### src/rtl/operand_stack_if.sv
// Handshake bundle between the CPU controller/datapath (master) and the operand stack (slave).
// The parameters must match the operand_stack instance that uses this interface.
interface operand_stack_if #(
    parameter int WIDTH = 8,
    parameter int DEPTH = 16
);
    localparam int CW = $clog2(DEPTH + 1);

    logic             push;
    logic             pop;
    logic             tos;
    logic             err_clr;
    logic [WIDTH-1:0] din;
    logic [WIDTH-1:0] dout;
    logic             stack_empty;
    logic             stack_full;
    logic [CW-1:0]    count;
    logic             overflow;
    logic             underflow;

    modport master (
        output push, pop, tos, err_clr, din,
        input  dout, stack_empty, stack_full, count, overflow, underflow
    );

    modport slave (
        input  push, pop, tos, err_clr, din,
        output dout, stack_empty, stack_full, count, overflow, underflow
    );
endinterface

### src/rtl/operand_stack.sv
// LIFO operand stack with replace/pass-through, registered dout and sticky overflow/underflow.
// Occupancy doubles as the stack pointer; entries never wrap.
module operand_stack #(
    parameter int WIDTH = 8,
    parameter int DEPTH = 16
) (
    input  logic             clk,
    input  logic             rst,
    operand_stack_if.slave   bus
);
    localparam int CW = $clog2(DEPTH + 1);
    localparam int AW = (DEPTH > 1) ? $clog2(DEPTH) : 1;

    typedef enum logic [3:0] {
        OP_NONE,
        OP_REPLACE,
        OP_PASS,
        OP_POP,
        OP_POP_ERR,
        OP_PUSH,
        OP_PUSH_ERR,
        OP_TOS,
        OP_TOS_ERR
    } op_e;

    logic [WIDTH-1:0] mem [DEPTH];
    logic [CW-1:0]    count_q;
    logic [WIDTH-1:0] dout_q;
    logic             overflow_q;
    logic             underflow_q;

    op_e              op;
    logic             is_empty;
    logic             is_full;
    logic [AW-1:0]    top_idx;
    logic [AW-1:0]    push_idx;
    logic [WIDTH-1:0] top_data;
    logic             ovf_evt;
    logic             unf_evt;

    assign is_empty = (count_q == '0);
    assign is_full  = (count_q == CW'(DEPTH));
    assign top_idx  = AW'(count_q - 1'b1);
    assign push_idx = AW'(count_q);
    assign top_data = mem[top_idx];

    // NOTE: every signal gets a default before the decode so no path leaves it unassigned (no latch).
    always_comb begin
        op = OP_NONE;
        if (bus.push && bus.pop)
            op = is_empty ? OP_PASS : OP_REPLACE;
        else if (bus.pop)
            op = is_empty ? OP_POP_ERR : OP_POP;
        else if (bus.push)
            op = is_full ? OP_PUSH_ERR : OP_PUSH;
        else if (bus.tos)
            op = is_empty ? OP_TOS_ERR : OP_TOS;
    end

    assign ovf_evt = (op == OP_PUSH_ERR);
    assign unf_evt = (op == OP_POP_ERR) || (op == OP_TOS_ERR);

    // NOTE: the storage array has no reset; count gates every read, so stale contents are never visible.
    always_ff @(posedge clk) begin
        if (op == OP_REPLACE)
            mem[top_idx] <= bus.din;
        else if (op == OP_PUSH)
            mem[push_idx] <= bus.din;
    end

    // NOTE: non-blocking assignments so every register samples pre-edge values, independent of statement order.
    always_ff @(posedge clk or negedge rst) begin
        if (!rst) begin
            count_q     <= '0;
            dout_q      <= '0;
            overflow_q  <= 1'b0;
            underflow_q <= 1'b0;
        end else begin
            unique case (op)
                OP_REPLACE: dout_q <= top_data;
                OP_PASS:    dout_q <= bus.din;
                OP_POP: begin
                    dout_q  <= top_data;
                    count_q <= count_q - 1'b1;
                end
                OP_PUSH:    count_q <= count_q + 1'b1;
                OP_TOS:     dout_q <= top_data;
                default:    ;
            endcase
            // An error event in the same cycle as err_clr keeps the flag set.
            overflow_q  <= (overflow_q  && !bus.err_clr) || ovf_evt;
            underflow_q <= (underflow_q && !bus.err_clr) || unf_evt;
        end
    end

    assign bus.dout        = dout_q;
    assign bus.count       = count_q;
    assign bus.stack_empty = is_empty;
    assign bus.stack_full  = is_full;
    assign bus.overflow    = overflow_q;
    assign bus.underflow   = underflow_q;
endmodule

### src/flat_wrapper.sv
// flat-port wrapper written by rule: the top's interface ports become plain ports
module operand_stack_flat 
#(
    parameter int WIDTH = 8,
    parameter int DEPTH = 16
)
  (clk, rst, bus_push, bus_pop, bus_tos, bus_err_clr, bus_din, bus_dout, bus_stack_empty, bus_stack_full, bus_count, bus_overflow, bus_underflow);
  operand_stack_if #(.WIDTH(WIDTH), .DEPTH(DEPTH)) bus_i ();
  input  logic clk;
  input  logic rst;
  input wire logic [$bits(bus_i.push)-1:0] bus_push;
  input wire logic [$bits(bus_i.pop)-1:0] bus_pop;
  input wire logic [$bits(bus_i.tos)-1:0] bus_tos;
  input wire logic [$bits(bus_i.err_clr)-1:0] bus_err_clr;
  input wire logic [$bits(bus_i.din)-1:0] bus_din;
  output wire logic [$bits(bus_i.dout)-1:0] bus_dout;
  output wire logic [$bits(bus_i.stack_empty)-1:0] bus_stack_empty;
  output wire logic [$bits(bus_i.stack_full)-1:0] bus_stack_full;
  output wire logic [$bits(bus_i.count)-1:0] bus_count;
  output wire logic [$bits(bus_i.overflow)-1:0] bus_overflow;
  output wire logic [$bits(bus_i.underflow)-1:0] bus_underflow;
  assign bus_i.push = bus_push;
  assign bus_i.pop = bus_pop;
  assign bus_i.tos = bus_tos;
  assign bus_i.err_clr = bus_err_clr;
  assign bus_i.din = bus_din;
  assign bus_dout = bus_i.dout;
  assign bus_stack_empty = bus_i.stack_empty;
  assign bus_stack_full = bus_i.stack_full;
  assign bus_count = bus_i.count;
  assign bus_overflow = bus_i.overflow;
  assign bus_underflow = bus_i.underflow;
  operand_stack #(.WIDTH(WIDTH), .DEPTH(DEPTH)) u_core (.clk(clk), .rst(rst), .bus(bus_i));
endmodule
### config.mk
export PLATFORM = asap7
export DESIGN_NAME = operand_stack_flat
export DESIGN_NICKNAME = d
export VERILOG_FILES = /design/src/rtl/operand_stack_if.sv /design/src/rtl/operand_stack.sv /design/src/flat_wrapper.sv
export SDC_FILE = /design/constraint.sdc
export NUM_CORES = 1
export LEC_CHECK = 0
export ABC_AREA = 1
export BUFFER_PORTS_ARGS = -buffer_cell BUFx4_ASAP7_75t_R
export CAP_MARGIN = 5
export CORE_MARGIN = 2
export CORE_UTILIZATION = 55
export CORNER = TC
export DETAILED_ROUTE_END_ITERATION = 8
export HOLD_SLACK_MARGIN = 15.0
export PLACE_DENSITY = 0.77
export SLEW_MARGIN = 20
export SYNTH_ARGS = -nofsm -noshare
export SYNTH_HDL_FRONTEND = slang
export SYNTH_SLANG_ARGS = --single-unit
export TNS_END_PERCENT = 1
### constraint.sdc
# times in ps, capacitances in fF
create_clock -name clk -period 330 [get_ports clk]
set_input_delay 66 -clock clk [delete_from_list [all_inputs] [get_ports clk]]
set_output_delay 66 -clock clk [all_outputs]
set_load 10 [all_outputs]
==> results of run 1 <==
## cell usage after synthesis, types with 9 or more instances
master       number
AOI22x1          23
DFFASRHQNx1      15
OA211x2          10
DFFHQNx1        128
BUFx6f           13
BUFx2            37
BUFx3            18
NAND2x2          10
INVx1           161
OA21x2           14
OAI21x1         102
NOR2x2           51
NAND2x1          33
AO22x1           27
AOI21x1         101
NOR3x2           11
NOR2x1           85
AO21x1           32
BUFx4f            9
NOR3x1           87
## repair_timing
item | in CTS | in global routing
hold endpoints to repair | 17 | 0
gates cloned | 2 | 1
setup buffers | 7 | 2
endpoints found under the setup margin | 138 | 143
pin swaps | 21 | 25
resized for setup | 44 | 35
hold buffers | 3 | 0
## sequential cells by signal, summed over array words and instances (netlist names)
signal	count
u_core.bus.count	5
u_core.bus.dout	8
u_core.bus.overflow	1
u_core.bus.underflow	1
u_core.mem	128
## critical path, cell delays in order, from the launching register on
cell,delay [ps]
DFFASRHQNx1,65
BUFx3,28
NAND2x2,17
BUFx6f,22
NOR2x2,11
XOR2x2,38
NOR2x2,14
NOR2x2,24
INVx2,15
NAND2x2,27
BUFx24,36
NOR3x1,27
NOR2x1,13
## logic make-up after synthesis
logic type	after synthesis
flip-flops	143
other	1
XOR/XNOR	6
AO/OA/AOI/OAI	313
AND/OR/NAND/NOR	295
buffers and inverters	252
## per-stage QoR
step	setup slack, ps	utilization	cell area (um2)
floorplan	-39.2	-	136
global placement	-21.1	0.612	147
detailed placement	-22.6	0.612	147
global route	-45.2	0.666	160
finish	-37.8	0.666	160
CTS	-25.9	0.656	158
## routing by layer
| layer | wire length, um | vias to the layer above |
|---|---|---|
| M6 | 0 | 0 |
| M1 | - | 3452 |
| M7 | 0 | - |
| M4 | 303 | 32 |
| M3 | 1420 | 574 |
| M2 | 1150 | 5125 |
| M5 | 30 | 0 |
## cell type report
| type | count | area, um2 |
|---|---|---|
| inverter | 168 | 7.73 |
| tap | 114 | 3.32 |
| multi-input combinational | 614 | 77.7 |
| timing repair buffer | 156 | 20.4 |
| tie | 15 | 0.656 |
| clock buffer | 28 | 6.69 |
| sequential | 143 | 43.0 |
| clock inverter | 4 | 0.394 |
| fill | 1091 | 80.3 |
## worst paths after layout
path | startpoint | to | slack (ps)
setup / recovery | u_core.bus.count[0] | u_core.mem[10][0] | -38
hold / removal | rst | u_core.bus.underflow | 22
setup reg to reg | u_core.bus.count[0] | u_core.mem[10][0] | -38
hold reg to reg | u_core.mem[11][5] | u_core.mem[11][5] | 62
max in group asynchronous | rst | u_core.bus.count[1] | 282
min in group clk | bus_err_clr | u_core.bus.underflow | 29
## power by group
| part | internal (W) | switching [W] | leakage, nW |
|---|---|---|---|
| Clock | 0.000438 | 0.000224 | 10.8 |
| Combinational | 0.00112 | 0.00166 | 86.2 |
| Sequential | 0.000981 | 0.000104 | 31.8 |
## placed cells by master (no fill, tap or decap), types with 2 or more instances in the layout
cell type | synthesis | layout
DFFASRHQNx1 | 15 | 15
INVx1 | 161 | 157
NOR3x1 | 87 | 80
BUFx6f | 13 | 45
TIEHIx1 | 1 | 15
AOI22x1 | 23 | 23
OA21x2 | 14 | 14
INVx5 | 0 | 4
BUFx12f | 4 | 16
NOR2x1 | 85 | 83
INVx3 | 3 | 6
BUFx10 | 1 | 23
NAND2x1 | 33 | 30
BUFx4f | 9 | 7
NAND2x2 | 10 | 13
AND2x2 | 5 | 5
DFFHQNx1 | 128 | 128
BUFx3 | 18 | 56
AOI21x1 | 101 | 101
BUFx24 | 0 | 6
BUFx4 | 2 | 26
AND3x1 | 6 | 6
INVx2 | 3 | 2
XOR2x2 | 6 | 6
INVx4 | 1 | 2
NAND3x2 | 3 | 4
AO22x1 | 27 | 27
BUFx2 | 37 | 4
OA211x2 | 10 | 10
NOR2x2 | 51 | 53
NOR3x2 | 11 | 18
OAI21x1 | 102 | 102
AO21x1 | 32 | 32
AOI211x1 | 2 | 2
==> results.md, run 1 <==
* Die area at 388 um2
* Drt initial violations at 171
* Vias in the first global route at 8166
* Max-cap violations at 0
* Failing checks: setup timing
* Post-route insts no fill at 1242
* Final Hold Fails at 0
* Hpwl dp at 2.03 mm
* FP Rows at 57
* Post-synthesis simple-gate area fraction at 0.286
* # port buffers at 30
* Post-layout minimum cycle time at 368 ps
* Vias per std cell at 7.39
* Outcome: finished with violations
* DRC Markers at 0
* Worst-path clk slew at 17 ps
* Yosys warns at 1
* Count of different cell masters after synthesis at 37
* Ports at 31
* Largest area contributor in the netlist: DFFHQNx1
* Worst slew margin at 0.683
* Synth Flop Type: DFFHQNx1
* Die X at 19.7 um
* Worst setup SP type: flop
* Post-synthesis adder-cell area fraction at 0
* First-pass GRT wire length at 4.51 mm
* Worst Path Arrival at 438 ps
* Asr flop ratio synth at 0.105
* Sequential fraction of the synthesis area at 0.317
* Inserted Clock Buffers at 17
* Clock Latency Late Sink at 89 ps
* RSZ-0062 raised after global routing: true
* Initial Utilization at 0.565
* Reg2Reg Depth at 12
* M2 Track Usage GR at 0.229
* Inst Count DP at 1195
* Complex-gate fraction of the synthesized area at 0.270
* Flop and latch count out of synthesis at 143
* Avg Synthesized Cell Area at 0.134 um2
* Routed len/inst at 2.34 um
* Worst-path maximum fanout at 13
* Share of cells above drive strength 1 at 0.285
* Largest net degree at the start of global routing at 27
* GPL Wtd Cong at 0.583
* Overflow after GRT at 0
* Fmax at 2720 MHz
* Total power per unit cell area at 28400 nW/um2
* Total Routing Usage GR at 0.0914
* Leak pwr at 129 nW
* Fin Setup TNS at -3201 ps
* Element type at the critical path end: flop
* Mapped Cells at 1010
* Initial DRT Pass Iterations at 4
* Worst hold path class: input port to async pin
* Main combinational cell family by area after synthesis: simple AND/OR/NAND/NOR gates
* Die height at 19.7 um
* Max clock buf depth at 2
* Setup Skew at 9.10 ps
* Crit path kind: flop to flop
* Area grow syn2layout at 17.9%
* Required time worst endpoint at 400 ps
* XOR/XNOR Fraction of Synth Area at 0.00710
* M3 Use GR at 0.179
* ANT cells at 0
* Root buffer cell: BUFx4
* Fin nets at 1129
* Largest cells by area after synthesis: DFFHQNx1 (28%), NOR3x1 (10%), OAI21x1 (8.8%)
* Final Total Pwr at 0.00453 W
* Synth Cell Area at 136 um2
* CTS tree: done
* DR vias at 9183
* Antenna-violating nets left at 0
* Final Cycle Share at 1.11
* Core ar. at 240 um2
* Post-synth top area share at 0.275
* Routing usage on M4 at 0.0196
* Worst Tran Pin Value at 101 ps
* Max VDD drop at 12.0 mV
* Slew Limit Fails at 0
* Fin worst setup slack at -37.8 ps
* GR peak layer: M2
* DRT Wirelength at 2.91 mm
* Final setup viols at 139
* # H-tree levels at 4
* Clock tree sinks at 143
* WHS at 22.1 ps
(Power assumes the default switching activity.)
==> run 2, diff against run 1 <==
Settings changed: ABC_AREA 1 to unset.
==> run 2 against run 1 <==
The run still ends with setup timing unresolved; die area decreased by 17%; fmax increased by 8.3%; largest power group unchanged; critical path depth decreased by 8; clock-buffer cell count decreased by 3; total power decreased by 25%; non-clock buffer count decreased by 72; global-route usage decreased by 0.22 points.
==> results.md, run 2 <==
* Core ar. at 191 um2
* # port buffers at 30
* Required time worst endpoint at 264 ps
* Inserted Clock Buffers at 17
* RSZ-0062 raised after global routing: true
* Commonest cells in the netlist: DFFHQNx1 (128), AND3x1 (119), INVx1 (117)
* Fin nets at 903
* First-pass GRT wire length at 3.70 mm
* Commonest cells after routing, fill and taps aside: DFFHQNx1 (128), AND3x1 (119), INVx1 (117)
* Share of cells above drive strength 1 at 0.337
* Routed len/inst at 2.38 um
* Hpwl dp at 1.61 mm
* Outcome: finished with violations
* Fmax at 2950 MHz
* Worst Path Arrival at 274 ps
* Max-cap violations at 0
* Worst path max stage delay at 70 ps
* GPL Wtd Cong at 0.622
* Ports at 31
* CTS tree: done
* Crit path kind: flop to output port
* FP Rows at 51
* CP top delay family: flip-flops
* Post-synth top area share at 0.348
* Slew Limit Fails at 0
* Vias in the first global route at 7132
* Final Cycle Share at 1.03
* Count of different cell masters after synthesis at 42
* Worst-path clk slew at 17 ps
* Area post-placement at 111 um2
* Synth Cell Area at 107 um2
* Max clock buf depth at 2
* Final core occ at 0.623
* Clock Latency Late Sink at 88 ps
* Commonest non-fill, non-tap cell in the layout: DFFHQNx1
* Antenna-violating nets left at 0
* Element type at the critical path end: output port
* Largest cells by area after synthesis: DFFHQNx1 (35%), AND3x1 (9.7%), AO21x2 (7.2%)
* Initial DRT Pass Iterations at 4
* Yosys warns at 1
* Leak pwr at 103 nW
* Setup Skew at 8.24 ps
* Worst hold path class: input port to async pin
* Max VDD drop at 9.15 mV
* Die height at 18.0 um
* Worst-path maximum fanout at 6
* DRC Markers at 0
* Flop and latch count out of synthesis at 143
* Die area at 323 um2
* Post-layout minimum cycle time at 339 ps
* Synth Flop Type: DFFHQNx1
* ANT cells at 0
* Fin worst setup slack at -9.50 ps
* DR vias at 7825
* Total Routing Usage GR at 0.0891
* Worst Tran Pin Value at 104 ps
* Avg Synthesized Cell Area at 0.127 um2
* Worst setup SP type: flop
* Final Hold Fails at 0
* Most numerous cell in the Yosys netlist: DFFHQNx1
* Mapped Cells at 846
* Vias per std cell at 7.80
* Clock tree sinks at 143
* Worst slew margin at 0.676
* Root buffer cell: BUFx4
* Drt initial violations at 256
* # H-tree levels at 4
* Initial Utilization at 0.561
* Area grow syn2layout at 11.2%
* Failing checks: setup timing
* Slowest-stage cell, CP: DFFASRHQNx1
* Die X at 18.0 um
* Largest area contributor in the netlist: DFFHQNx1
* Final Cell Area at 119 um2
* CP Cell Sequence: BUFx3, AND4x2, AND2x4, BUFx12f
* Largest net degree at the start of global routing at 32
* Biggest register: u_core.mem
* CP Buf/Inv Count at 2
* Final setup viols at 2
* Max FFs per register at 128
* Total power per unit cell area at 28500 nW/um2
* Asr flop ratio synth at 0.105
* Sequential fraction of the synthesis area at 0.401
* DRT Wirelength at 2.39 mm
* Overflow after GRT at 0
-- run 2: changes by cell type after synthesis, sizes merged, moves of 19 or more --
cell,before,now
OAI21,102,1
AND3,6,119
AO21,32,161
AOI21,101,31
AND2,5,32
INV,168,124
NOR3,98,0
NOR2,136,9
AO22,27,8
AOI22,23,1
-- run 2: stage by stage --
stage	hold slack, ps	TNS, ps	total power (W)	worst slack [ps]	std cells
after floorplan	44.8	0	0.00259	27.2	860
after global placement	65.9	0	0.00275	9.00	956
after detailed placement	65.7	0	0.00277	4.72	956
after CTS	19.0	-17.6	0.00335	-9.08	1002
after global routing	15.2	-104	0.00349	-18.5	1003
final	19.2	-18.3	0.00340	-9.50	1003
-- run 2: area by class of cell --
class                   instances  area (um2)
fillers                       927        72.0
multi-input cells             504        51.8
flip-flops and latches        143        43.0
repair buffers                 84        9.59
inverters                     124        5.58
clock buffers                  25        5.03
well taps                     102        2.97
tie cells                      15       0.656
clock inverters                 6       0.496
-- run 2: worst paths after layout --
| kind | cells after the start | end | start | slack [ps] |
|---|---|---|---|---|
| worst max-delay path | 4 | bus_stack_full | u_core.bus.count[1] | -9 |
| worst min-delay path | 3 | u_core.bus.dout[4] | rst | 19 |
| worst max register to register | 8 | u_core.mem[0][0] | u_core.bus.count[2] | 1 |
| worst min register to register | 2 | u_core.mem[7][0] | u_core.mem[7][0] | 66 |
| max in group asynchronous | 3 | u_core.bus.count[1] | rst | 280 |
| min in group clk | 2 | u_core.bus.overflow | bus_push | 25 |
-- run 2: repair_timing --
item                                    in CTS  in global routing
endpoints found under the setup margin       6                 71
gates cloned                                 2                  0
setup buffers                               10                  1
hold buffers                                 3                  0
pin swaps                                    2                  1
resized for setup                           16                 15
hold endpoints to repair                    17                  0
-- run 2: layer usage --
| layer | GRT usage | routed length (um) | up-vias |
|---|---|---|---|
| M7 | 0 | 0 | - |
| M6 | 0 | 0 | 0 |
| M5 | 0.0213 | 53 | 0 |
| M4 | 0.0229 | 310 | 56 |
| M3 | 0.179 | 1180 | 629 |
| M2 | 0.209 | 841 | 4184 |
| M1 | - | - | 2956 |
-- run 2: tightest hold or removal path: cells and delay by family --
family                 cells  cell delay, ps
buffers and inverters      3              75
-- run 2: report_power, final --
part | switching (W) | internal, W | total [W]
registers | 0.000147 | 0.000976 | 0.00112
logic | 0.000914 | 0.000832 | 0.00175
clock network | 0.000205 | 0.000322 | 0.000528
total | 0.00127 | 0.00213 | 0.00340
-- run 2: kinds of logic (layout without fill, tap and decap cells) --
family,Yosys count,after routing,share of synthesized area
DFF,143,143,0.401
xor gates and xnor gates,6,6,0.00925
AOI/OAI and AO/OA,277,277,0.283
and+or+nand+nor,221,221,0.187
buffers and inverters,198,239,0.119
other,1,15,0.000408
==> run 3, diff against run 2 <==
Settings changed: ABC_AREA set to 1, PLACE_DENSITY 0.77 to 0.76.
==> run 3 against run 2 <==
The run still ends with setup timing unresolved; setup slack lost 28 ps; fmax shrank 7.6%; sequential cell count is the same; sequential power is essentially flat; clock power shrank 6.4%.
==> results.md, run 3 (synthesis gave the netlist of run 1 again) <==
* Reg-to-Reg Start: u_core.bus.count[1]
* # H-tree levels at 4
* Reg2Reg Setup Slack at -38 ps
* RSZ-0062 raised after global routing: true
* Clock tree sinks at 143
* Overflow after GRT at 0
* Leak pwr at 123 nW
* Vias per std cell at 7.30
* Ports at 31
* ANT cells at 0
* Total Routing Usage GR at 0.0883
* Die height at 19.7 um
* DRC Markers at 0
* Vias in the first global route at 7926
* Crit path kind: flop to flop
* Antenna-violating nets left at 0
* Final core occ at 0.651
* Core ar. at 240 um2
* Outcome: finished with violations
* Inserted Clock Buffers at 17
* Max clock buf depth at 2
* # port buffers at 30
* CTS tree: done
* CP Cell Sequence: BUFx3, NAND2x2, NOR2x2, BUFx3, AOI21x1, AOI21x1, NAND2x1, NOR2x2, BUFx3, NAND3x2, BUFx24, OAI21x1, OAI21x1
* Failing checks: setup timing
* DR vias at 9081
* Clock Latency Late Sink at 87 ps
* FP Rows at 57
* Final Cycle Share at 1.11
* Die X at 19.7 um
* Hpwl dp at 2.03 mm
* M3 WL at 1.40 mm
* GPL Wtd Cong at 0.598
* Share of cells above drive strength 1 at 0.285
* Fin worst setup slack at -37.5 ps
* Largest net degree at the start of global routing at 33
* Biggest register: u_core.mem
* Fin nets at 1131
* Worst Path Arrival at 435 ps
* Area grow syn2layout at 15.2%
* Max-cap violations at 0
* Element type at the critical path end: flop
* Commonest cells after routing, fill and taps aside: INVx1 (154), DFFHQNx1 (128), OAI21x1 (102)
* Reg2Reg Depth at 13
* Commonest non-fill, non-tap cell in the layout: INVx1
* Routed len/inst at 2.30 um
* Max VDD drop at 13.0 mV
* Root buffer cell: BUFx4
* Drt initial violations at 148
* Initial DRT Pass Iterations at 3
* Wl on M2 at 1.15 mm
* Worst hold path class: input port to async pin
* Worst path max stage delay at 61 ps
* Final setup viols at 141
* Slew Limit Fails at 0
* Worst Tran Pin Value at 79.5 ps
* First-pass GRT wire length at 4.34 mm
* Fmax at 2720 MHz
* Worst-path maximum fanout at 32
* Die area at 388 um2
* Final Hold Fails at 0
* Required time worst endpoint at 398 ps
* DRT Wirelength at 2.86 mm
* M4 Wirelength at 285 um
* Worst-path clk slew at 16 ps
* Worst slew margin at 0.751
* WHS at 21.4 ps
* Post-placement setup slack at -31.6 ps
* Post-layout minimum cycle time at 368 ps
* Slowest-stage cell, CP: DFFASRHQNx1
* Max FFs per register at 128
* Reg2Reg Capture Point: u_core.mem[11][7]
* Crit-path most repeated cell: BUFx3
* Initial Utilization at 0.565
* Setup Skew at 6.05 ps
* Total power per unit cell area at 27600 nW/um2
* Worst setup SP type: flop
-- run 3: final cells by class --
class	count	area, um2
clock buffers	24	4.45
flip-flops and latches	143	43.0
well taps	114	3.32
repair buffers	158	19.4
inverters	168	7.80
fillers	1201	83.9
tie cells	15	0.656
multi-input cells	614	77.0
clock inverters	8	0.627
-- run 3: per-layer routing --
| metal | track usage | part of all wire |
|---|---|---|
| M5 | 0.0123 | 0.010 |
| M2 | 0.221 | 0.40 |
| M3 | 0.174 | 0.49 |
| M4 | 0.0201 | 0.10 |
| M6 | 0 | 0 |
| M7 | 0 | 0 |
-- run 3: worst max-delay path by stage --
stage	from	end	slack [ps]	cells after the start
2_1_floorplan	u_core.bus.count[3]	u_core.mem[12][7]	-39	10
3_3_place_gp	u_core.bus.count[0]	u_core.mem[11][3]	-25	13
3_5_place_dp	u_core.bus.count[0]	u_core.mem[11][2]	-32	13
4_1_cts	u_core.bus.count[0]	bus_count[0]	-33	4
5_1_grt	u_core.bus.count[1]	u_core.mem[12][6]	-43	13
6_report	u_core.bus.count[1]	u_core.mem[11][7]	-38	13
-- run 3: repair_timing --
action / CTS / global route
pin swaps: 50 / 13
gates cloned: 1 / 3
hold buffers: 3 / 0
setup endpoints to repair: 142 / 144
endpoints found under the hold margin: 17 / 0
gates resized for setup: 31 / 37
setup buffers: 6 / 9
-- run 3: power by group --
group	internal (W)	total, W	switching [W]
Clock	0.000283	0.000494	0.000211
Sequential	0.000981	0.00109	0.000105
Combinational	0.00109	0.00273	0.00164
-- run 3: worst max-delay path: cells and delay by family, from the launching register on --
| family | cells | cell delay [ps] |
|---|---|---|
| compound gates | 4 | 62 |
| buf+inv | 4 | 107 |
| flops | 1 | 61 |
| simple gates | 5 | 97 |
-- run 3: through the flow --
| stage | instances | TNS, ps | total power [W] | instance area (um2) |
|---|---|---|---|---|
| 2_1_floorplan | 1024 | -4227 | 0.00320 | 136 |
| 3_3_place_gp | 1190 | -2841 | 0.00365 | 146 |
| 3_5_place_dp | 1190 | -3306 | 0.00367 | 146 |
| 4_1_cts | 1232 | -2867 | 0.00421 | 154 |
| 5_1_grt | 1244 | -4973 | 0.00444 | 156 |
| 6_report | 1244 | -3792 | 0.00431 | 156 |
